This design was run with modified .lib files in place of the original ASAP7 PDK's. Gate delays, capacitances and power were changed (see the excerpt below), so these are not the results of the original ASAP7. The PDK's .lef, .gds and wire RC files are unchanged.

`src/rtl/control_sequencer_pkg.sv`:
```
// control_sequencer_pkg: state encoding, opcode map and control bundle shared by the sequencer.
package control_sequencer_pkg;
  typedef enum logic [2:0] {
    FETCH  = 3'd0,
    DECODE = 3'd1,
    EXEC   = 3'd2,
    MEM    = 3'd3,
    COMMIT = 3'd4,
    HALT   = 3'd5
  } state_t;
  localparam logic [7:0] OP_NOP   = 8'h00;
  localparam logic [7:0] OP_MOVRR = 8'h01;
  localparam logic [7:0] OP_JE    = 8'h03;
  localparam logic [7:0] OP_JZ    = 8'h04;
  localparam logic [7:0] OP_CMP   = 8'h05;
  localparam logic [7:0] OP_JMP   = 8'h06;
  localparam logic [7:0] OP_LEA   = 8'h08;
  localparam logic [7:0] OP_ST    = 8'h09;
  localparam logic [7:0] OP_LD    = 8'h0A;
  localparam logic [7:0] OP_CALL  = 8'h0B;
  localparam logic [7:0] OP_RET   = 8'h0C;
  localparam logic [7:0] OP_JGT   = 8'h19;
  localparam logic [7:0] OP_JLT   = 8'h1A;
  typedef struct packed {
    logic mem_read;
    logic mem_write;
    logic reg_write;
    logic mem_to_reg;
    logic reg_to_reg;
    logic reg_to_mem;
    logic lea;
    logic jump;
    logic call;
    logic ret;
  } ctrl_t;
  // Everything outside the named opcode map (and not halt) is an ALU operation.
  function automatic logic alu_class(input logic [7:0] op, input logic [7:0] halt);
    return !(op inside {OP_NOP, OP_MOVRR, OP_JE, OP_JZ, OP_CMP, OP_JMP, OP_LEA, OP_ST,
                        OP_LD, OP_CALL, OP_RET, OP_JGT, OP_JLT}) && op != halt;
  endfunction
endpackage

```
`src/rtl/control_sequencer_if.sv`:
```
// control_sequencer_if: fetch/flag/memory inputs and datapath control outputs of the sequencer.
interface control_sequencer_if #(parameter int OPW = 5, parameter int ALUW = 5);
  logic            instr_valid;
  logic [OPW-1:0]  opcode;
  logic            equalQ, gtQ, ltQ, zeroQ;
  logic            mem_ready;
  logic            mem_read, mem_write;
  logic            reg_write, mem_to_reg, reg_to_reg, reg_to_mem, lea;
  logic            jump, call, ret;
  logic            pc_en;
  logic [ALUW-1:0] alu_op;
  logic [2:0]      stage;
  logic            done;
  modport master (
    output instr_valid, opcode, equalQ, gtQ, ltQ, zeroQ, mem_ready,
    input  mem_read, mem_write, reg_write, mem_to_reg, reg_to_reg, reg_to_mem, lea,
           jump, call, ret, pc_en, alu_op, stage, done
  );
  modport slave (
    input  instr_valid, opcode, equalQ, gtQ, ltQ, zeroQ, mem_ready,
    output mem_read, mem_write, reg_write, mem_to_reg, reg_to_reg, reg_to_mem, lea,
           jump, call, ret, pc_en, alu_op, stage, done
  );
endinterface

```
`src/rtl/control_sequencer_decode.sv`:
```
// control_sequencer_decode: registered opcode and flags to the unmasked control bundle.
module control_sequencer_decode
  import control_sequencer_pkg::*;
#(
  parameter int             OPW     = 5,
  parameter logic [OPW-1:0] HALT_OP = '1
) (
  input  logic [OPW-1:0] i_opcode,
  input  logic [3:0]     i_flags,
  output ctrl_t          o_ctrl
);
  logic [7:0] w_op;
  assign w_op = 8'(i_opcode);
  // i_flags = {equal, gt, lt, zero}
  always_comb begin
    o_ctrl = '0;
    case (w_op)
      OP_NOP, OP_CMP: ;
      OP_MOVRR: begin o_ctrl.reg_write = 1'b1; o_ctrl.reg_to_reg = 1'b1; end
      OP_LD:    begin o_ctrl.mem_read = 1'b1; o_ctrl.mem_to_reg = 1'b1; o_ctrl.reg_write = 1'b1; end
      OP_ST:    begin o_ctrl.mem_write = 1'b1; o_ctrl.reg_to_mem = 1'b1; end
      OP_JMP:   o_ctrl.jump = 1'b1;
      OP_JE:    o_ctrl.jump = i_flags[3];
      OP_JZ:    o_ctrl.jump = i_flags[0];
      OP_JGT:   o_ctrl.jump = i_flags[2];
      OP_JLT:   o_ctrl.jump = i_flags[1];
      OP_CALL:  begin o_ctrl.call = 1'b1; o_ctrl.jump = 1'b1; end
      OP_RET:   begin o_ctrl.ret = 1'b1; o_ctrl.jump = 1'b1; end
      OP_LEA:   begin o_ctrl.lea = 1'b1; o_ctrl.reg_write = 1'b1; end
      default:  o_ctrl.reg_write = alu_class(w_op, 8'(HALT_OP));
    endcase
  end
endmodule

```
`src/rtl/control_sequencer.sv`:
```
// control_sequencer: multi-cycle FETCH/DECODE/EXEC/MEM/COMMIT control FSM with halt.
module control_sequencer
  import control_sequencer_pkg::*;
#(
  parameter int             OPW     = 5,
  parameter int             ALUW    = 5,
  parameter logic [OPW-1:0] HALT_OP = 'h1F
) (
  input logic          clk,
  input logic          reset,
  control_sequencer_if.slave bus
);
  state_t         r_state, w_next;
  logic [OPW-1:0] r_opcode;
  logic [3:0]     r_flags;
  logic [ALUW-1:0] r_alu_op;
  ctrl_t          w_ctrl;
  logic           w_is_mem, w_alu_sel, w_mem, w_cmt;
  assign w_is_mem  = 8'(r_opcode) == OP_LD || 8'(r_opcode) == OP_ST;
  assign w_alu_sel = alu_class(8'(bus.opcode), 8'(HALT_OP)) || 8'(bus.opcode) == OP_CMP;
  control_sequencer_decode #(.OPW(OPW), .HALT_OP(HALT_OP)) u_decode (
    .i_opcode(r_opcode),
    .i_flags (r_flags),
    .o_ctrl  (w_ctrl)
  );
  always_ff @(posedge clk) begin
    if (reset) begin
      r_state  <= FETCH;
      r_opcode <= '0;
      r_flags  <= '0;
      r_alu_op <= '0;
    end else begin
      r_state <= w_next;
      if (r_state == FETCH && bus.instr_valid) begin
        r_opcode <= bus.opcode;
        r_alu_op <= w_alu_sel ? bus.opcode[ALUW-1:0] : '0;
      end
      if (r_state == EXEC) r_flags <= {bus.equalQ, bus.gtQ, bus.ltQ, bus.zeroQ};
    end
  end
  always_comb begin
    w_next = r_state;
    case (r_state)
      FETCH:   w_next = bus.instr_valid ? DECODE : FETCH;
      DECODE:  w_next = r_opcode == HALT_OP ? HALT : EXEC;
      EXEC:    w_next = w_is_mem ? MEM : COMMIT;
      MEM:     w_next = bus.mem_ready ? COMMIT : MEM;
      COMMIT:  w_next = FETCH;
      default: w_next = HALT;
    endcase
  end
  // Memory requests live only in MEM; register/PC strobes only in COMMIT.
  assign w_mem          = r_state == MEM;
  assign w_cmt          = r_state == COMMIT;
  assign bus.mem_read   = w_mem & w_ctrl.mem_read;
  assign bus.mem_write  = w_mem & w_ctrl.mem_write;
  assign bus.reg_to_mem = w_mem & w_ctrl.reg_to_mem;
  assign bus.mem_to_reg = (w_mem | w_cmt) & w_ctrl.mem_to_reg;
  assign bus.reg_write  = w_cmt & w_ctrl.reg_write;
  assign bus.reg_to_reg = w_cmt & w_ctrl.reg_to_reg;
  assign bus.lea        = w_cmt & w_ctrl.lea;
  assign bus.jump       = w_cmt & w_ctrl.jump;
  assign bus.call       = w_cmt & w_ctrl.call;
  assign bus.ret        = w_cmt & w_ctrl.ret;
  assign bus.pc_en      = w_cmt;
  assign bus.alu_op     = r_alu_op;
  assign bus.stage      = r_state;
  assign bus.done       = r_state == HALT;
endmodule

```
`src/flat_wrapper.sv`:
```
// flat-port wrapper written by rule: the top's interface ports become plain ports
module control_sequencer_flat import control_sequencer_pkg::*;
#(
  parameter int             OPW     = 5,
  parameter int             ALUW    = 5,
  parameter logic [OPW-1:0] HALT_OP = 'h1F
)
  (clk, reset, bus_instr_valid, bus_opcode, bus_equalQ, bus_gtQ, bus_ltQ, bus_zeroQ, bus_mem_ready, bus_mem_read, bus_mem_write, bus_reg_write, bus_mem_to_reg, bus_reg_to_reg, bus_reg_to_mem, bus_lea, bus_jump, bus_call, bus_ret, bus_pc_en, bus_alu_op, bus_stage, bus_done);
  control_sequencer_if #(.OPW(OPW), .ALUW(ALUW)) bus_i ();
  input logic clk;
  input logic reset;
  input wire logic [$bits(bus_i.instr_valid)-1:0] bus_instr_valid;
  input wire logic [$bits(bus_i.opcode)-1:0] bus_opcode;
  input wire logic [$bits(bus_i.equalQ)-1:0] bus_equalQ;
  input wire logic [$bits(bus_i.gtQ)-1:0] bus_gtQ;
  input wire logic [$bits(bus_i.ltQ)-1:0] bus_ltQ;
  input wire logic [$bits(bus_i.zeroQ)-1:0] bus_zeroQ;
  input wire logic [$bits(bus_i.mem_ready)-1:0] bus_mem_ready;
  output wire logic [$bits(bus_i.mem_read)-1:0] bus_mem_read;
  output wire logic [$bits(bus_i.mem_write)-1:0] bus_mem_write;
  output wire logic [$bits(bus_i.reg_write)-1:0] bus_reg_write;
  output wire logic [$bits(bus_i.mem_to_reg)-1:0] bus_mem_to_reg;
  output wire logic [$bits(bus_i.reg_to_reg)-1:0] bus_reg_to_reg;
  output wire logic [$bits(bus_i.reg_to_mem)-1:0] bus_reg_to_mem;
  output wire logic [$bits(bus_i.lea)-1:0] bus_lea;
  output wire logic [$bits(bus_i.jump)-1:0] bus_jump;
  output wire logic [$bits(bus_i.call)-1:0] bus_call;
  output wire logic [$bits(bus_i.ret)-1:0] bus_ret;
  output wire logic [$bits(bus_i.pc_en)-1:0] bus_pc_en;
  output wire logic [$bits(bus_i.alu_op)-1:0] bus_alu_op;
  output wire logic [$bits(bus_i.stage)-1:0] bus_stage;
  output wire logic [$bits(bus_i.done)-1:0] bus_done;
  assign bus_i.instr_valid = bus_instr_valid;
  assign bus_i.opcode = bus_opcode;
  assign bus_i.equalQ = bus_equalQ;
  assign bus_i.gtQ = bus_gtQ;
  assign bus_i.ltQ = bus_ltQ;
  assign bus_i.zeroQ = bus_zeroQ;
  assign bus_i.mem_ready = bus_mem_ready;
  assign bus_mem_read = bus_i.mem_read;
  assign bus_mem_write = bus_i.mem_write;
  assign bus_reg_write = bus_i.reg_write;
  assign bus_mem_to_reg = bus_i.mem_to_reg;
  assign bus_reg_to_reg = bus_i.reg_to_reg;
  assign bus_reg_to_mem = bus_i.reg_to_mem;
  assign bus_lea = bus_i.lea;
  assign bus_jump = bus_i.jump;
  assign bus_call = bus_i.call;
  assign bus_ret = bus_i.ret;
  assign bus_pc_en = bus_i.pc_en;
  assign bus_alu_op = bus_i.alu_op;
  assign bus_stage = bus_i.stage;
  assign bus_done = bus_i.done;
  control_sequencer #(.OPW(OPW), .ALUW(ALUW), .HALT_OP(HALT_OP)) u_core (.clk(clk), .reset(reset), .bus(bus_i));
endmodule
```
`config.mk`:
```
export PLATFORM = asap7
export DESIGN_NAME = control_sequencer_flat
export DESIGN_NICKNAME = d
export VERILOG_FILES = /design/src/rtl/control_sequencer_pkg.sv /design/src/rtl/control_sequencer_if.sv /design/src/rtl/control_sequencer_decode.sv /design/src/rtl/control_sequencer.sv /design/src/flat_wrapper.sv
export SDC_FILE = /design/constraint.sdc
export NUM_CORES = 1
export LEC_CHECK = 0
export BC_NLDM_LIB_FILES = /design/modified/asap7sc7p5t_AO_RVT_FF_nldm_211120.lib /design/modified/asap7sc7p5t_INVBUF_RVT_FF_nldm_220122.lib /design/modified/asap7sc7p5t_OA_RVT_FF_nldm_211120.lib /design/modified/asap7sc7p5t_SIMPLE_RVT_FF_nldm_211120.lib /design/modified/asap7sc7p5t_SEQ_RVT_FF_nldm_220123.lib
export BUFFER_PORTS_ARGS = -buffer_cell BUFx3_ASAP7_75t_R
export CAP_MARGIN = 30
export CORE_ASPECT_RATIO = 1.4
export CORE_MARGIN = 1.5
export CORE_UTILIZATION = 50
export CORNER = BC
export DETAILED_ROUTE_END_ITERATION = 7
export GPL_TIMING_DRIVEN = 1
export PLACE_DENSITY = 0.75
export SYNTH_ARGS = -nofsm -noshare
export SYNTH_HDL_FRONTEND = slang
export SYNTH_SLANG_ARGS = --single-unit
```
`constraint.sdc`:
```
# times in ps, capacitances in fF
create_clock -name clk -period 328 [get_ports clk]
set_input_delay 32.8 -clock clk [delete_from_list [all_inputs] [get_ports clk]]
set_output_delay 32.8 -clock clk [all_outputs]
set_load 2 [all_outputs]
```
`asap7_excerpts/config.mk`:
```
# Some lines of asap7/config.mk
# The design's config.mk overrides what is set with ?=.
export DONT_USE_CELLS          = *x1p*_ASAP7* *xp*_ASAP7*
export DONT_USE_CELLS          += SDF* ICG*
export IO_PLACER_H             ?= M4
export IO_PLACER_V             ?= M5
export MIN_ROUTING_LAYER       ?= M2
export MIN_CLK_ROUTING_LAYER   ?= M4
export MAX_ROUTING_LAYER       ?= M7
```
`asap7_excerpts/tech.lef`:
```
# Some lines of asap7/lef/asap7_tech_1x_201209.lef
LAYER M2
  TYPE ROUTING ;
  DIRECTION HORIZONTAL ;
  WIDTH 0.018 ;
  PITCH 0.045 0.036 ;
END M2
LAYER M3
  TYPE ROUTING ;
  DIRECTION VERTICAL ;
  PITCH 0.036 ;
  WIDTH 0.018 ;
END M3
LAYER M4
  TYPE ROUTING ;
  DIRECTION HORIZONTAL ;
  PITCH 0.048 ;
  WIDTH 0.024 ;
END M4
LAYER M5
  TYPE ROUTING ;
  DIRECTION VERTICAL ;
  PITCH 0.048 ;
  WIDTH 0.024 ;
END M5
LAYER M6
  TYPE ROUTING ;
  DIRECTION HORIZONTAL ;
  PITCH 0.064 ;
  WIDTH 0.032 ;
END M6
LAYER M7
  TYPE ROUTING ;
  DIRECTION VERTICAL ;
  PITCH 0.064 ;
  WIDTH 0.032 ;
  TYPE ROUTING ;
  DIRECTION VERTICAL ;
END M7
# Some lines of asap7/lef/asap7sc7p5t_28_R_1x_220121a.lef
SITE asap7sc7p5t
  CLASS CORE ;
  SIZE 0.054 BY 0.270 ;
END asap7sc7p5t
```
`asap7_excerpts/setRC.tcl`:
```
# Some lines of asap7/setRC.tcl
# Resistance in kohm and capacitance in fF, per um of wire. Final timing uses extracted values instead.
set_layer_rc -layer M2 -resistance 4.62311E-02 -capacitance 1.84542E-01
set_layer_rc -layer M3 -resistance 3.63251E-02 -capacitance 1.53955E-01
set_layer_rc -layer M4 -resistance 2.03083E-02 -capacitance 1.89434E-01
set_layer_rc -layer M5 -resistance 1.93005E-02 -capacitance 1.71593E-01
set_layer_rc -layer M6 -resistance 1.18619E-02 -capacitance 1.76146E-01
set_layer_rc -layer M7 -resistance 1.25311E-02 -capacitance 1.47030E-01
set_wire_rc -signal -resistance 3.23151E-02 -capacitance 1.73323E-01
set_wire_rc -clock -resistance 5.13971E-02 -capacitance 1.44549E-01
```
`asap7_excerpts/modified/cells.lib`:
```
/* modified .lib (not the original values) */
/* Excerpt of the modified library that the flow read. It holds, for a selection of cell families,
   the type with the most instances after synthesis of run 1. Some cells of the worst setup path
   after synthesis of run 1 are included. Some of that path's arcs have their delay table, with only
   the index points near the path's slews and loads. Of an arc's conditions, only those that set its
   delay on the path are kept. The other tables are samples, cut to their first index points. Units
   and nominal conditions, the same in each file, are given once. Other cells, attributes and tables
   are omitted. */
/* /design/modified/asap7sc7p5t_AO_RVT_FF_nldm_211120.lib (modified) */
library (asap7sc7p5t_AO_RVT_FF_nldm_211120) {
  delay_model : table_lookup;
  capacitive_load_unit (1,ff);
  leakage_power_unit : "1pW";
  time_unit : "1ps";
  voltage_unit : "1V";
  input_threshold_pct_fall : 50;
  input_threshold_pct_rise : 50;
  nom_voltage : 0.77;
  output_threshold_pct_fall : 50;
  output_threshold_pct_rise : 50;
  slew_lower_threshold_pct_fall : 10;
  slew_lower_threshold_pct_rise : 10;
  slew_upper_threshold_pct_fall : 90;
  slew_upper_threshold_pct_rise : 90;
  lu_table_template (delay_template_7x7_x1) {
    variable_1 : input_net_transition;
    variable_2 : total_output_net_capacitance;
  }
  cell (AO21x1_ASAP7_75t_R) {
    area : 0.08748;
    leakage_power () {
      value : 177.153;
    }
    pin (Y) {
      direction : output;
      function : "(A1 * A2) + (B)";
      timing () {
        related_pin : "A1";
        timing_sense : positive_unate;
        timing_type : combinational;
        cell_rise (delay_template_7x7_x1) {
          index_1 ("5, 10");
          index_2 ("0.72, 1.44");
          values ( \
            "19.0735, 22.5922", \
            "20.4316, 23.956" \
          );
        }
      }
    }
    pin (A1) {
      direction : input;
      capacitance : 0.489806;
    }
    pin (A2) {
      direction : input;
      capacitance : 0.500997;
    }
    pin (B) {
      direction : input;
      capacitance : 0.501226;
    }
  }
}
/* /design/modified/asap7sc7p5t_INVBUF_RVT_FF_nldm_220122.lib (modified) */
library (asap7sc7p5t_INVBUF_RVT_FF_nldm_211120) {
  lu_table_template (delay_template_7x7_x1) {
    variable_1 : input_net_transition;
    variable_2 : total_output_net_capacitance;
  }
  cell (BUFx2_ASAP7_75t_R) {
    area : 0.0729;
    leakage_power () {
      value : 197.441;
    }
    pin (Y) {
      direction : output;
      function : "A";
    }
    pin (A) {
      direction : input;
      capacitance : 0.496256;
    }
  }
  cell (BUFx3_ASAP7_75t_R) {
    area : 0.08748;
    pin (Y) {
      direction : output;
      function : "A";
      timing () {
        related_pin : "A";
        timing_sense : positive_unate;
        timing_type : combinational;
        cell_fall (delay_template_7x7_x1) {
          index_1 ("10, 20, 40");
          index_2 ("1.44, 2.88, 5.76");
          values ( \
            "16.4091, 18.327, 21.5514", \
            "20.0795, 21.9927, 25.2232", \
            "25.5337, 27.6003, 30.974" \
          );
        }
      }
    }
    pin (A) {
      direction : input;
      capacitance : 0.596421;
    }
  }
  cell (BUFx6f_ASAP7_75t_R) {
    area : 0.1458;
    pin (Y) {
      direction : output;
      function : "A";
      timing () {
        related_pin : "A";
        timing_sense : positive_unate;
        timing_type : combinational;
        cell_rise (delay_template_7x7_x1) {
          index_1 ("40, 80");
          index_2 ("2.88, 5.76, 11.52");
          values ( \
            "22.3287, 24.4202, 27.9877", \
            "27.6888, 29.9045, 33.5911" \
          );
        }
      }
    }
    pin (A) {
      direction : input;
      capacitance : 1.14652;
    }
  }
  cell (INVx1_ASAP7_75t_R) {
    area : 0.04374;
    leakage_power () {
      value : 63.9278;
    }
    pin (Y) {
      direction : output;
      function : "!A";
      timing () {
        related_pin : "A";
        timing_sense : negative_unate;
        timing_type : combinational;
        cell_fall (delay_template_7x7_x1) {
          index_1 ("5, 10, 20");
          index_2 ("0.72, 1.44, 2.88");
          values ( \
            "6.61792, 8.99409, 13.7184", \
            "8.33371, 11.1908, 16.0313", \
            "10.4924, 14.3259, 20.246" \
          );
        }
      }
    }
    pin (A) {
      direction : input;
      capacitance : 0.622182;
    }
  }
}
/* /design/modified/asap7sc7p5t_OA_RVT_FF_nldm_211120.lib (modified) */
library (asap7sc7p5t_OA_RVT_FF_nldm_211120) {
  lu_table_template (delay_template_7x7_x1) {
    variable_1 : input_net_transition;
    variable_2 : total_output_net_capacitance;
  }
  power_lut_template (power_template_7x7_x1) {
    variable_1 : input_transition_time;
    variable_2 : total_output_net_capacitance;
  }
  cell (OA211x2_ASAP7_75t_R) {
    area : 0.11664;
    leakage_power () {
      value : 324.117;
    }
    pin (Y) {
      direction : output;
      function : "(A1 * B * C) + (A2 * B * C)";
      timing () {
        related_pin : "C";
        timing_sense : positive_unate;
        timing_type : combinational;
        when : "(A1 * A2 * B)";
        cell_fall (delay_template_7x7_x1) {
          index_1 ("10, 20");
          index_2 ("1.44, 2.88");
          values ( \
            "52.7539, 58.1225", \
            "58.7904, 64.168" \
          );
        }
      }
      internal_power () {
        related_pin : "C";
        when : "(!A1 * A2 * B)";
        rise_power (power_template_7x7_x1) {
          index_1 ("5, 10, 20");
          index_2 ("1.44, 2.88, 5.76");
          values ( \
            "0.222521, 0.228338, 0.237292", \
            "0.220458, 0.226078, 0.235109", \
            "0.217896, 0.222645, 0.225414" \
          );
        }
      }
    }
    pin (A1) {
      direction : input;
      capacitance : 0.422109;
    }
    pin (A2) {
      direction : input;
      capacitance : 0.444927;
    }
    pin (B) {
      direction : input;
      capacitance : 0.340873;
    }
    pin (C) {
      direction : input;
      capacitance : 0.348864;
    }
  }
  cell (OA21x2_ASAP7_75t_R) {
    area : 0.10206;
    pin (Y) {
      direction : output;
      function : "(A1 * B) + (A2 * B)";
      timing () {
        related_pin : "A2";
        timing_sense : positive_unate;
        timing_type : combinational;
        cell_fall (delay_template_7x7_x1) {
          index_1 ("5, 10");
          index_2 ("1.44, 2.88");
          values ( \
            "31.0791, 35.6515", \
            "33.6497, 38.1283" \
          );
        }
      }
    }
    pin (A1) {
      direction : input;
      capacitance : 0.482318;
    }
    pin (A2) {
      direction : input;
      capacitance : 0.505822;
    }
    pin (B) {
      direction : input;
      capacitance : 0.49633;
    }
  }
}
/* /design/modified/asap7sc7p5t_SIMPLE_RVT_FF_nldm_211120.lib (modified) */
library (asap7sc7p5t_SIMPLE_RVT_FF_nldm_250407) {
  lu_table_template (delay_template_7x7) {
    variable_1 : input_net_transition;
    variable_2 : total_output_net_capacitance;
  }
  power_lut_template (power_template_7x7) {
    variable_1 : input_transition_time;
    variable_2 : total_output_net_capacitance;
  }
  cell (AND3x1_ASAP7_75t_R) {
    area : 0.08748;
    cell_leakage_power : 94.1442;
    leakage_power () {
      value : 94.1442;
    }
    pin (Y) {
      direction : output;
      function : "(A * B * C)";
      timing () {
        related_pin : "B";
        timing_sense : positive_unate;
        timing_type : combinational;
        cell_rise (delay_template_7x7) {
          index_1 ("10, 20");
          index_2 ("0.72, 1.44");
          values ( \
            "22.6798, 26.004", \
            "25.0615, 28.4041" \
          );
        }
      }
      internal_power () {
        related_pin : "C";
        rise_power (power_template_7x7) {
          index_1 ("5, 10");
          index_2 ("0.72, 1.44");
          values ( \
            "0.37661, 0.386837", \
            "0.365505, 0.375622" \
          );
        }
      }
    }
    pin (A) {
      direction : input;
      capacitance : 0.679455;
    }
    pin (B) {
      direction : input;
      capacitance : 0.636945;
    }
    pin (C) {
      direction : input;
      capacitance : 0.671234;
    }
  }
  cell (MAJx2_ASAP7_75t_R) {
    area : 0.13122;
    cell_leakage_power : 203.87;
    leakage_power () {
      value : 203.87;
    }
    pin (Y) {
      direction : output;
      function : "(A * B) + (A * C) + (B * C)";
      timing () {
        related_pin : "A";
        timing_sense : positive_unate;
        timing_type : combinational;
        cell_rise (delay_template_7x7) {
          index_1 ("5, 10");
          index_2 ("1.44, 2.88");
          values ( \
            "30.3099, 34.9992", \
            "32.9442, 37.6263" \
          );
        }
      }
    }
    pin (A) {
      direction : input;
      capacitance : 0.448861;
    }
    pin (B) {
      direction : input;
      capacitance : 0.850476;
    }
    pin (C) {
      direction : input;
      capacitance : 0.732401;
    }
  }
  cell (NAND2x1_ASAP7_75t_R) {
    area : 0.08748;
    cell_leakage_power : 207.385;
    leakage_power () {
      value : 207.385;
    }
    pin (Y) {
      direction : output;
      function : "(!A) + (!B)";
      timing () {
        related_pin : "A";
        timing_sense : negative_unate;
        timing_type : combinational;
        cell_rise (delay_template_7x7) {
          index_1 ("5, 10");
          index_2 ("0.72, 1.44");
          values ( \
            "13.0283, 16.3921", \
            "15.7819, 19.1658" \
          );
        }
      }
    }
    pin (A) {
      direction : input;
      capacitance : 1.01424;
    }
    pin (B) {
      direction : input;
      capacitance : 1.01572;
    }
  }
  cell (NOR2x1_ASAP7_75t_R) {
    area : 0.08748;
    cell_leakage_power : 109.636;
    leakage_power () {
      value : 109.636;
    }
    pin (Y) {
      direction : output;
      function : "(!A * !B)";
      timing () {
        related_pin : "A";
        timing_sense : negative_unate;
        timing_type : combinational;
        cell_rise (delay_template_7x7) {
          index_1 ("5, 10, 20");
          index_2 ("0.72, 1.44");
          values ( \
            "7.48223, 9.5654", \
            "8.8262, 10.9759", \
            "10.5577, 13.1207" \
          );
        }
      }
    }
    pin (A) {
      direction : input;
      capacitance : 0.838869;
    }
    pin (B) {
      direction : input;
      capacitance : 0.850226;
    }
  }
  cell (OR2x2_ASAP7_75t_R) {
    area : 0.08748;
    cell_leakage_power : 310.785;
    leakage_power () {
      value : 310.785;
    }
    pin (Y) {
      direction : output;
      function : "(A) + (B)";
      timing () {
        related_pin : "A";
        timing_sense : positive_unate;
        timing_type : combinational;
        cell_rise (delay_template_7x7) {
          index_1 ("5, 10");
          index_2 ("1.44, 2.88");
          values ( \
            "17.569, 20.466", \
            "19.4886, 22.3781" \
          );
        }
      }
    }
    pin (A) {
      direction : input;
      capacitance : 0.407624;
    }
    pin (B) {
      direction : input;
      capacitance : 0.40615;
    }
  }
  cell (XOR2x1_ASAP7_75t_R) {
    area : 0.17496;
    cell_leakage_power : 390.845;
    leakage_power () {
      value : 390.845;
    }
    pin (Y) {
      direction : output;
      function : "(A * !B) + (!A * B)";
      timing () {
        related_pin : "A";
        timing_sense : non_unate;
        timing_type : combinational;
        cell_rise (delay_template_7x7) {
          index_1 ("5, 10");
          index_2 ("0.72, 1.44, 2.88");
          values ( \
            "14.718, 18.2901, 25.2027", \
            "16.768, 20.3565, 27.322" \
          );
        }
      }
    }
    pin (A) {
      direction : input;
      capacitance : 1.41137;
    }
    pin (B) {
      direction : input;
      capacitance : 1.40844;
    }
  }
}
/* /design/modified/asap7sc7p5t_SEQ_RVT_FF_nldm_220123.lib (modified) */
library (asap7sc7p5t_SEQ_RVT_FF_nldm_220123) {
  lu_table_template (delay_template_7x7) {
    variable_1 : input_net_transition;
    variable_2 : total_output_net_capacitance;
  }
  power_lut_template (passive_power_template_7x1) {
    variable_1 : input_transition_time;
  }
  cell (DFFHQNx1_ASAP7_75t_R) {
    area : 0.2916;
    leakage_power () {
      value : 304.41;
    }
    pin (QN) {
      direction : output;
      function : "IQN";
      timing () {
        related_pin : "CLK";
        timing_sense : non_unate;
        timing_type : rising_edge;
        cell_rise (delay_template_7x7) {
          index_1 ("5, 10");
          index_2 ("2.88, 5.76, 11.52");
          values ( \
            "71.4553, 86.7712, 113.581", \
            "74.0413, 89.3916, 116.224" \
          );
        }
      }
    }
    pin (CLK) {
      direction : input;
      capacitance : 0.386287;
      internal_power () {
        when : "(!D * !QN)";
        fall_power (passive_power_template_7x1) {
          index_1 ("5, 10");
          values ( \
            "0.532855, 0.528554" \
          );
        }
      }
    }
    pin (D) {
      direction : input;
      capacitance : 0.459799;
    }
    ff (IQN,IQNN) {
      clocked_on : "CLK";
      next_state : "!D";
    }
  }
}
```
(results with the modified .lib)
# Word level (Yosys, flattened, before mapping)
# Cells that the tools add are included.
[totals]
output_inout_bits = 20
elab_cells = 75
reg_bits = 17
[op_classes]
mux = 14
n_reduce_logical = 15
eq_ne = 32
bitwise = 10
[ops]
columns = ["cell", "count"]
rows = [
  ["5-bit by 4-bit equality test with 1-bit output (second input constant)", 10],
  ["5-bit by 3-bit equality test with 1-bit output (second input constant)", 6],
  ["13-bit nonzero test", 2],
  ["5-bit equality test (second input constant)", 5],
  ["3-bit case mux with 5 select lines", 1],
  ["5-bit by 1-bit equality test with 1-bit output (second input constant)", 2],
  ["5-bit by 2-bit equality test with 1-bit output (second input constant)", 2],
  ["5-bit inequality test (second input constant)", 2],
  ["10-bit OR reduction", 1],
  ["1-bit bitwise AND", 9],
  ["3-bit two-way mux", 3],
  ["8-bit zero test", 1],
  ["1-bit two-way mux", 7],
  ["3-bit by 2-bit equality test with 1-bit output (second input constant)", 2],
  ["3-bit equality test (second input constant)", 2],
  ["3-bit OR reduction", 2],
  ["5-bit zero test", 1],
  ["5-bit two-way mux", 1],
  ["1-bit case mux with 5 select lines", 1],
  ["3-bit by 1-bit equality test with 1-bit output (second input constant)", 1],
  ["1-bit logical AND", 3],
  ["3-bit zero test", 1],
  ["1-bit zero test", 2],
  ["1-bit logical OR", 2],
  ["other kinds (2)", 2],
]

# Depth between registers and ports, before layout
# Gate-level depths: netlist of run 1.
[logic_depth]
depth_word = 6
depth_mapped = 7
mapped_depth_nobuf = 5

# By module
# Synthesis of run 1 repeated with hierarchy kept, for this count alone.
[hier_totals]
hier_cells = 169
area_unflattened_um2 = 18.240
[by_module_without_submodules]
columns = ["module", "area_each_um2", "instances", "cells_per_inst"]
rows = [
  ["control_sequencer", 14.216, 1, 126],
  ["control_sequencer_decode", 4.024, 1, 43],
]

# Worst setup path before layout of run 1
# No wires, ideal clock.
[synth_timing]
kind = "register -> output"
from = "register u_core.r_opcode[0]"
to = "output bus_reg_write"
setup_slack_ps = 57.4
required_ps = 295.2
t_arrival_ps = 237.8
stages_incl_launch_ff = 7
cell_sequence = "DFFHQNx1 BUFx6f AND3x1 INVx1 OA21x2 OA211x2 BUFx3"
[synth_between]
elab_chain_cells = 6
elab_cells_between_ends = 21
cone_classes = "13 x eq/ne; 1 x mux; 1 x bitwise; 6 x reduce/logical"
[synth_rtl]
columns = ["item", "line_no", "rtl"]
rows = [
  ["start, declared", "control_sequencer.sv:14", "logic [OPW-1:0] r_opcode;"],
  ["start signal, assigned", "control_sequencer.sv:35", "r_opcode <= bus.opcode;"],
  ["5-bit by 1-bit equality test with 1-bit output, or another cell as far along", "control_sequencer_pkg.sv:38, control_sequencer_decode.sv:17", ""],
  ["13-bit nonzero test", "control_sequencer_pkg.sv:38", "return !(op inside {OP_NOP, OP_MOVRR, OP_JE, OP_JZ, OP_CMP, OP_JMP, OP_LEA, OP_ST,"],
  ["1-bit zero test", "control_sequencer_pkg.sv:38", ""],
  ["1-bit logical AND", "control_sequencer_pkg.sv:39", "OP_LD, OP_CALL, OP_RET, OP_JGT, OP_JLT}) && op != halt;"],
  ["1-bit case mux with 2 select lines (*)", "control_sequencer_decode.sv:17", "case (w_op)"],
  ["1-bit bitwise AND (*)", "control_sequencer.sv:59", "assign bus.reg_write = w_cmt & w_ctrl.reg_write;"],
  ["end, declared", "flat_wrapper.sv:21", "output wire logic [$bits(bus_i.reg_write)-1:0] bus_reg_write;"],
]
# Mark *: on every way between the ends. The rest lies on a longest branch, timed or not.

# Worst setup path after layout of run 1
[layout_timing]
from = "register u_core.r_opcode[3]"
to = "output bus_jump"
[layout_between]
elab_chain_cells = 4
elab_cells_between_ends = 10
cone_classes = "7 x eq/ne; 1 x mux; 1 x bitwise; 1 x reduce/logical"
[layout_rtl]
columns = ["item", "line_no", "rtl"]
rows = [
  ["5-bit by 3-bit equality test with 1-bit output / 5-bit by 4-bit equality test with 1-bit output (equally long branches)", "control_sequencer_decode.sv:17", ""],
  ["3-bit OR reduction (no source line)", "-", ""],
  ["1-bit case mux with 5 select lines (*)", "control_sequencer_decode.sv:17", ""],
  ["1-bit bitwise AND (*)", "control_sequencer.sv:62", "assign bus.jump = w_cmt & w_ctrl.jump;"],
  ["end, declared", "flat_wrapper.sv:26", "output wire logic [$bits(bus_i.jump)-1:0] bus_jump;"],
]
# Marked as above.

# Use of the excerpt's cells after synthesis of run 1
[synth_cells_by_type]
columns = ["lib_cell", "count", "area_um2"]
rows = [
  ["INVx1", 20, 0.875],
  ["AND3x1", 18, 1.575],
  ["DFFHQNx1", 17, 4.957],
  ["OA211x2", 12, 1.400],
  ["OA21x2", 12, 1.225],
  ["BUFx2", 11, 0.802],
  ["BUFx6f", 7, 1.021],
  ["NOR2x1", 7, 0.612],
  ["OR2x2", 7, 0.612],
  ["AO21x1", 4, 0.350],
  ["BUFx3", 4, 0.350],
  ["NAND2x1", 4, 0.350],
  ["XOR2x1", 1, 0.175],
  ["MAJx2", 1, 0.131],
  ["other types (17)", 35, 3.660],
  ["total", 160, 18.094],
]

# Cell delays on the worst setup path before layout of run 1
# No wires, ideal clock.
[synth_launch]
kind = "register -> output"
launch_clk_at_ps = 0.0
[synth_path_arcs]
columns = ["lib_cell", "arc", "edge_in_out", "input_transition_ps", "fanout", "output_load_fF", "cell_delay_ps"]
rows = [
  ["DFFHQNx1", "CLK -> QN", "rise -> rise", 0.0, 5, 4.39, 76.9],
  ["BUFx6f", "A -> Y", "rise -> rise", 57.7, 10, 6.24, 27.1],
  ["AND3x1", "B -> Y", "rise -> rise", 13.2, 2, 1.26, 25.9],
  ["INVx1", "A -> Y", "rise -> fall", 15.7, 1, 0.51, 8.6],
  ["OA21x2", "A2 -> Y", "fall -> fall", 9.5, 1, 0.34, 30.0],
  ["OA211x2", "C -> Y", "fall -> fall", 10.1, 1, 0.60, 49.7],
  ["BUFx3", "A -> Y", "fall -> fall", 16.8, 1, 2.00, 19.6],
]
[synth_path_end]
t_arrival_ps = 237.8
required_ps = 295.2
setup_slack_ps = 57.4

(results with the modified .lib)
==> out/qor.txt, run 1 <==
Internal power: 0.000114 W
Number of global-route vias before repair: 1,356
Antenna Nets Post-Route: 0
N_diodes: 0
Yosys cell types: 31
Final worst clock skew: 2.22 ps
Layout cell share with drive strength beyond 1: 52.7%
Pwr Density: 7730 nW/um^2
DR pass1 iterations: 2
Largest cells by area after synthesis: DFFHQNx1 27%, AND3x1 8.7%, OA211x2 7.7%
Hold WC Path Type: input pin to flop
Most frequent cell after synthesis: INVx1
Hold Slack: 7.83 ps
Skew-Pair Late Insertion Delay: 37 ps
Die width: 8.08 um
Layout Nets: 200
DRC errors left: 0
Final hold viol count: 0
Synth top cells by count: 20 x INVx1, 18 x AND3x1, 17 x DFFHQNx1, 12 x OA211x2, 12 x OA21x2
Mapped Cells: 160
Status: complete, no violations
DP HPWL: 280 um
CP arrival: 287 ps
Area leader, netlist: DFFHQNx1
Full die area: 81.8 sq um
Compound-Gate Fraction of Synth Area: 19.0%
Root buffer cell: BUFx2
Adder-Cell Fraction of Synth Area: 0.725%
Max Root-Sink Buffers: 2
Share of power burned in registers: 39.8%
Critical path startpoint category: flop
Cell Area, Synth: 18.1 sq um
# clock sinks: 17
Syn Nets: 173
CP Cell Sequence: NOR2x1 > AND2x2 > OA21x2 > OA21x2 > OA21x2 > BUFx3
Standard-cell rows: 25
Drt total wl: 345 um
YS warnings: 1
Worst Path Max Fanout: 6
Part of the cycle the worst path needs: 97.5%
Pleak: 34.6 nW
Critical path type: flop to output pin
DR vias/cell: 6.01
Ys flop type: DFFHQNx1
Ports: 33
Die extent in y: 10.1 um
Post-synthesis register bit count: 17
Layout Cells excl Fill: 236
Simple-Gate Fraction of Synth Area: 32.6%
Post-synthesis area per instance: 0.113 sq um
CTS buffer count: 3
Critical path's largest stage delay: 91 ps
Comb pwr share: 36.8%
Total global routing overflow: 0
Most used routing layer: M3
Measured slew at the worst slew-check pin: 118 ps
Fmax: 3130 MHz
Area growth syn-to-layout: 19.3%
M3 Usage GRT: 10.4%
Placed Area: 20.7 sq um
CTS tree: built
Slew headroom: 63.2%
Endpoints failing setup: 0
Net Sw Frac: 31.6%
RSZ-0062 raised after global routing: false
Via count: 1,418
Slowest-stage cell, CP: DFFHQNx2
Post-synthesis xor/xnor area fraction: 0.967%
M2 usage: 9.97%
Drt wl/cell: 1.46 um
Largest family of logic cells by synthesized area: simple AND/OR/NAND/NOR gates
Required @ worst endpoint: 295 ps
First-pass GRT wire length: 563 um
Htree depth: 1
Initial core utilization: 53.4%
Routability cong.: 0.509
Clock Power Share: 23.4%
Psw: 0.0000526 W
Worst path most repeated cell: OA21x2
Total core area: 33.9 sq um
Fin crit period: 320 ps
Ys async rst share: 0%
Sequential share of the synthesized area: 27.4%
M4 usage in global routing: 2.07%
Crit end category: output pin
Total GRT Usage: 5.11%
Worst vdd ir: 2290 uV
Final instance area: 21.6 sq um
Initial DRC count: 21
Final Max Tran Viols: 0
Placed cell count: 226
R2R Setup Slk: 44 ps
Port bufs: 32
Clk slew on worst S/H paths: 22 ps
Fillers: 203
Max_cap viols: 0
Setup TNS: 0 ps
Synth top area share: 27.4%
Largest net degree at the start of global routing: 18
[worst max-delay path, delay by kind of cell, from the launching register on]
kind,cells,cell delay (ps)
compound gates,3,94
buf+inv,1,18
flops,1,91
simple gates,2,46
[metal layers]
metal	share of wire [%]	routed length, um
M2	37	126
M3	49	170
M4	8.4	29
M5	5.2	18
M6	0	0
M7	0	0
[worst paths after layout]
path | end | startpoint | cells past startpoint
setup reg to reg | u_core.bus.alu_op[2] | u_core.bus.stage[2] | 4
setup / recovery | bus_jump | u_core.r_opcode[3] | 6
hold reg to reg | u_core.bus.stage[2] | u_core.bus.stage[0] | 2
hold / removal | u_core.bus.stage[0] | reset | 3
[what timing repair did]
action,in CTS,in global routing
setup buffers,3,2
hold endpoints to repair,1,0
pin swaps,0,1
resized for setup,3,0
hold buffers,1,0
endpoints found under the setup margin,2,2
[registers in the layout, summed over array words and instances, names as in the netlist]
register	cells
u_core.r_opcode	5
u_core.bus.stage	3
u_core.bus.alu_op	5
u_core.r_flags	4
[final cells by class]
cell class                      count  area (sq um)  share of cell area (%)
Clock buffer                        4         0.292                    1.35
Inverter                           24          1.20                    5.54
Timing Repair Buffer               45          3.98                    18.4
Multi-Input combinational cell     96          9.65                    44.7
Sequential cell                    17          5.00                    23.2
Tap cell                           50          1.46                    6.76
[through the flow]
| step | utilization, % | power (W) | setup slack [ps] |
|---|---|---|---|
| detailed placement | 61.0 | 0.000126 | 33.6 |
| global placement | 61.0 | 0.000125 | 37.4 |
| finish | 63.7 | 0.000167 | 8.23 |
| global route | 63.7 | 0.000173 | 0.0940 |
| CTS | 63.1 | 0.000166 | 5.30 |
| floorplan | - | 0.000119 | 57.4 |
[power by group through the flow]
stage	Sequential, W	Clock (W)	Combinational [W]
2_1_floorplan	0.0000678	0	0.0000516
3_3_place_gp	0.0000691	0	0.0000560
3_5_place_dp	0.0000692	0	0.0000567
4_1_cts	0.0000664	0.0000392	0.0000604
5_1_grt	0.0000667	0.0000420	0.0000640
6_report	0.0000664	0.0000390	0.0000614
[cell families (layout without fill, tap and decap cells)]
group | Yosys count | in the layout
AOI/OAI and AO/OA | 32 | 32
xor gates and xnor gates | 1 | 1
DFF | 17 | 17
and+or+nand+nor | 62 | 62
adders and majority gates | 1 | 1
buffers and inverters | 47 | 73
[layout by cell type, fill, tap and decap left out, types with 2 or more instances in the layout]
cell,instances
OR4x1,2
BUFx2,5
DFFHQNx1,14
OA21x2,12
INVx1,20
AO21x1,4
NOR2x1,7
DFFHQNx2,3
AND2x2,4
INVx3,2
OA211x2,12
NAND2x1,4
BUFx3,43
OR2x2,7
OAI21x1,2
AOI21x1,2
AND5x1,3
AND4x2,2
OR3x1,2
AND3x1,18
AND4x1,8
Note: power is estimated with default switching activity, not from simulation.
==> inputs of run 2 (changes only) <==
--- a/config.mk
+++ b/config.mk
@@ -5,6 +5,7 @@
 export SDC_FILE = /design/constraint.sdc
 export NUM_CORES = 1
 export LEC_CHECK = 0
+export ABC_AREA = 1
 export BC_NLDM_LIB_FILES = /design/modified/asap7sc7p5t_AO_RVT_FF_nldm_211120.lib /design/modified/asap7sc7p5t_INVBUF_RVT_FF_nldm_220122.lib /design/modified/asap7sc7p5t_OA_RVT_FF_nldm_211120.lib /design/modified/asap7sc7p5t_SIMPLE_RVT_FF_nldm_211120.lib /design/modified/asap7sc7p5t_SEQ_RVT_FF_nldm_220123.lib
 export BUFFER_PORTS_ARGS = -buffer_cell BUFx3_ASAP7_75t_R
 export CAP_MARGIN = 30
@@ -14,7 +15,10 @@
 export CORNER = BC
 export DETAILED_ROUTE_END_ITERATION = 7
 export GPL_TIMING_DRIVEN = 1
-export PLACE_DENSITY = 0.75
+export PLACE_DENSITY = 0.73
+export SLEW_MARGIN = 20
 export SYNTH_ARGS = -nofsm -noshare
 export SYNTH_HDL_FRONTEND = slang
+export SYNTH_HIERARCHICAL = 1
+export SYNTH_MINIMUM_KEEP_SIZE = 0
 export SYNTH_SLANG_ARGS = --single-unit
(results with the modified .lib)
==> run 2 against run 1 <==
Hold slack got worse by 6.9 ps. Global-route usage fell by 0.42 points. Sequential power about the same. Flip-flop and latch count unchanged. Sequential share of layout area shrank 5.7 points. Utilization is 0.38 points lower. Maximum frequency increased by 1.0%. Critical path type unchanged.
==> out/qor.txt, run 2 <==
Initial DRC count: 18
Ys async rst share: 0%
Total global routing overflow: 0
Largest net degree at the start of global routing: 14
Buf/Inv on CP: 4
Cell Area, Synth: 23.4 sq um
Number of global-route vias before repair: 1,561
Post-synthesis area per instance: 0.112 sq um
Crit path max-delay family: buffers and inverters
Crit end category: output pin
Worst vdd ir: 3530 uV
Setup TNS: 0 ps
DP HPWL: 318 um
Drt total wl: 357 um
Max_cap viols: 0
Initial core utilization: 52.2%
Synth top cells by count: 58 x NOR2x1, 41 x INVx1, 19 x NOR3x1, 17 x DFFHQNx1, 11 x AND2x2
Max Root-Sink Buffers: 2
Area leader, netlist: NOR2x1
Synth top area share: 21.7%
YS warnings: 34
Htree depth: 1
Hold WC Path Type: input pin to flop
Storage element area: 4.96 sq um
CTS buffer count: 3
Mapped Cells: 208
Via count: 1,490
Drt wl/cell: 1.17 um
Status: complete, no violations
Slew headroom: 77.6%
Total GRT Usage: 4.69%
Measured slew at the worst slew-check pin: 71.8 ps
Layout cell share with drive strength beyond 1: 36.6%
Antenna Nets Post-Route: 0
Endpoints failing setup: 0
Critical path's largest stage delay: 77 ps
Layout Nets: 260
Total core area: 44.8 sq um
Ys flop type: DFFHQNx1
Ports: 33
Final hold viol count: 0
Full die area: 97.4 sq um
Die width: 8.78 um
Fmax: 3160 MHz
Worst Path Max Fanout: 7
Syn Nets: 221
Critical path type: flop to output pin
Part of the cycle the worst path needs: 96.5%
DR vias/cell: 4.90
Area of the multi-input gates: 15.0 sq um
Critical path startpoint category: flop
Hold Slack: 0.887 ps
Largest cells by area after synthesis: NOR2x1 22%, DFFHQNx1 21%, NOR3x1 13%
Standard-cell rows: 29
CP Cell Sequence: INVx2 > INVx2 > NOR3x1 > INVx1 > NOR2x1 > NOR2x1 > NAND2x1 > NOR3x1 > AND2x2 > BUFx3
Root buffer cell: BUFx2
Slowest-stage cell, CP: DFFHQNx1
CP arrival: 284 ps
Most frequent cell after synthesis: NOR2x1
Clk slew on worst S/H paths: 23 ps
Most common cell after layout, fill and taps aside: NOR2x1
Fin crit period: 317 ps
RSZ-0062 raised after global routing: false
Post-synthesis register bit count: 17
Final worst clock skew: 1.94 ps
Pwr Density: 7000 nW/um^2
Skew-Pair Late Insertion Delay: 37 ps
DRC errors left: 0
Sequential share of the synthesized area: 21.2%
# clock sinks: 17
N_diodes: 0
Yosys cell types: 22
Fillers: 273
First-pass GRT wire length: 612 um
DR pass1 iterations: 2
Final Max Tran Viols: 0
Required @ worst endpoint: 295 ps
Commonest cells after routing, fill and taps aside: 58 x NOR2x1, 41 x BUFx3, 38 x INVx1
Area growth syn-to-layout: 21.3%
Die extent in y: 11.1 um
Routability cong.: 0.513
Port bufs: 32
CTS tree: built
Pleak: 38.3 nW
[run 2: per-stage QoR]
stage | setup slack (ps) | cell area, sq um | utilization (%) | total power, W | std cells
floorplan | 44.1 | 23.4 | - | 0.000127 | 208
global placement | 24.5 | 27.4 | 61.2 | 0.000139 | 295
detailed placement | 21.0 | 27.4 | 61.2 | 0.000140 | 295
CTS | 2.62 | 28.2 | 62.9 | 0.000199 | 302
global route | 0.0593 | 28.4 | 63.3 | 0.000205 | 304
finish | 11.4 | 28.4 | 63.3 | 0.000198 | 304
[run 2: worst paths after layout]
kind	slack, ps	cells past startpoint	from	end
setup / recovery	11	10	u_core/r_opcode[4]	bus_reg_write
setup reg to reg	74	4	u_core/bus.stage[0]	u_core/r_opcode[4]
hold reg to reg	67	1	u_core/r_flags[2]	u_core/r_flags[2]
hold / removal	0.9	3	bus_ltQ	u_core/r_flags[1]
[run 2: worst reg2reg max path, delay by kind of cell (launching register included)]
family | cells | stage delay, ps
and+or+nand+nor | 3 | 137
AOI/OAI and AO/OA | 1 | 31
DFF | 1 | 89
[run 2: repair_timing]
action,4_1_cts,5_1_grt
setup buffers,3,2
endpoints found under the setup margin,2,2
gates cloned,0,0
endpoints found under the hold margin,0,0
hold buffers,0,0
gates resized for setup,3,0
[run 2: metal layers]
layer | global-route usage (%) | vias to the layer above | routed length (um)
M7 | 0 | - | 0
M6 | 0 | 0 | 0
M5 | 2.05 | 0 | 15
M1 | - | 689 | -
M2 | 7.97 | 741 | 124
M3 | 11.1 | 43 | 200
M4 | 1.35 | 17 | 17
[run 2: area by class of cell]
class | instances | share of cell area (%)
tap | 58 | 5.96
inverter | 51 | 9.25
sequential | 17 | 17.5
multi-input combinational | 133 | 53.1
clock buffer | 4 | 1.59
timing repair buffer | 41 | 12.6
[run 2: cell families (layout without fill, tap and decap cells)]
family	Yosys count	after routing	synth area share, %
AOI/OAI and AO/OA	18	18	9.73
xor gates and xnor gates	1	1	0.686
buffers and inverters	58	96	14.5
DFF	17	17	21.2
and+or+nand+nor	114	114	53.9
[run 2: power breakdown]
group | internal [W] | switching (W) | total [W] | leakage [nW]
logic | 0.0000311 | 0.0000425 | 0.0000736 | 31.9
registers | 0.0000621 | 0.00000401 | 0.0000661 | 5.61
clock network | 0.0000377 | 0.0000210 | 0.0000587 | 0.814
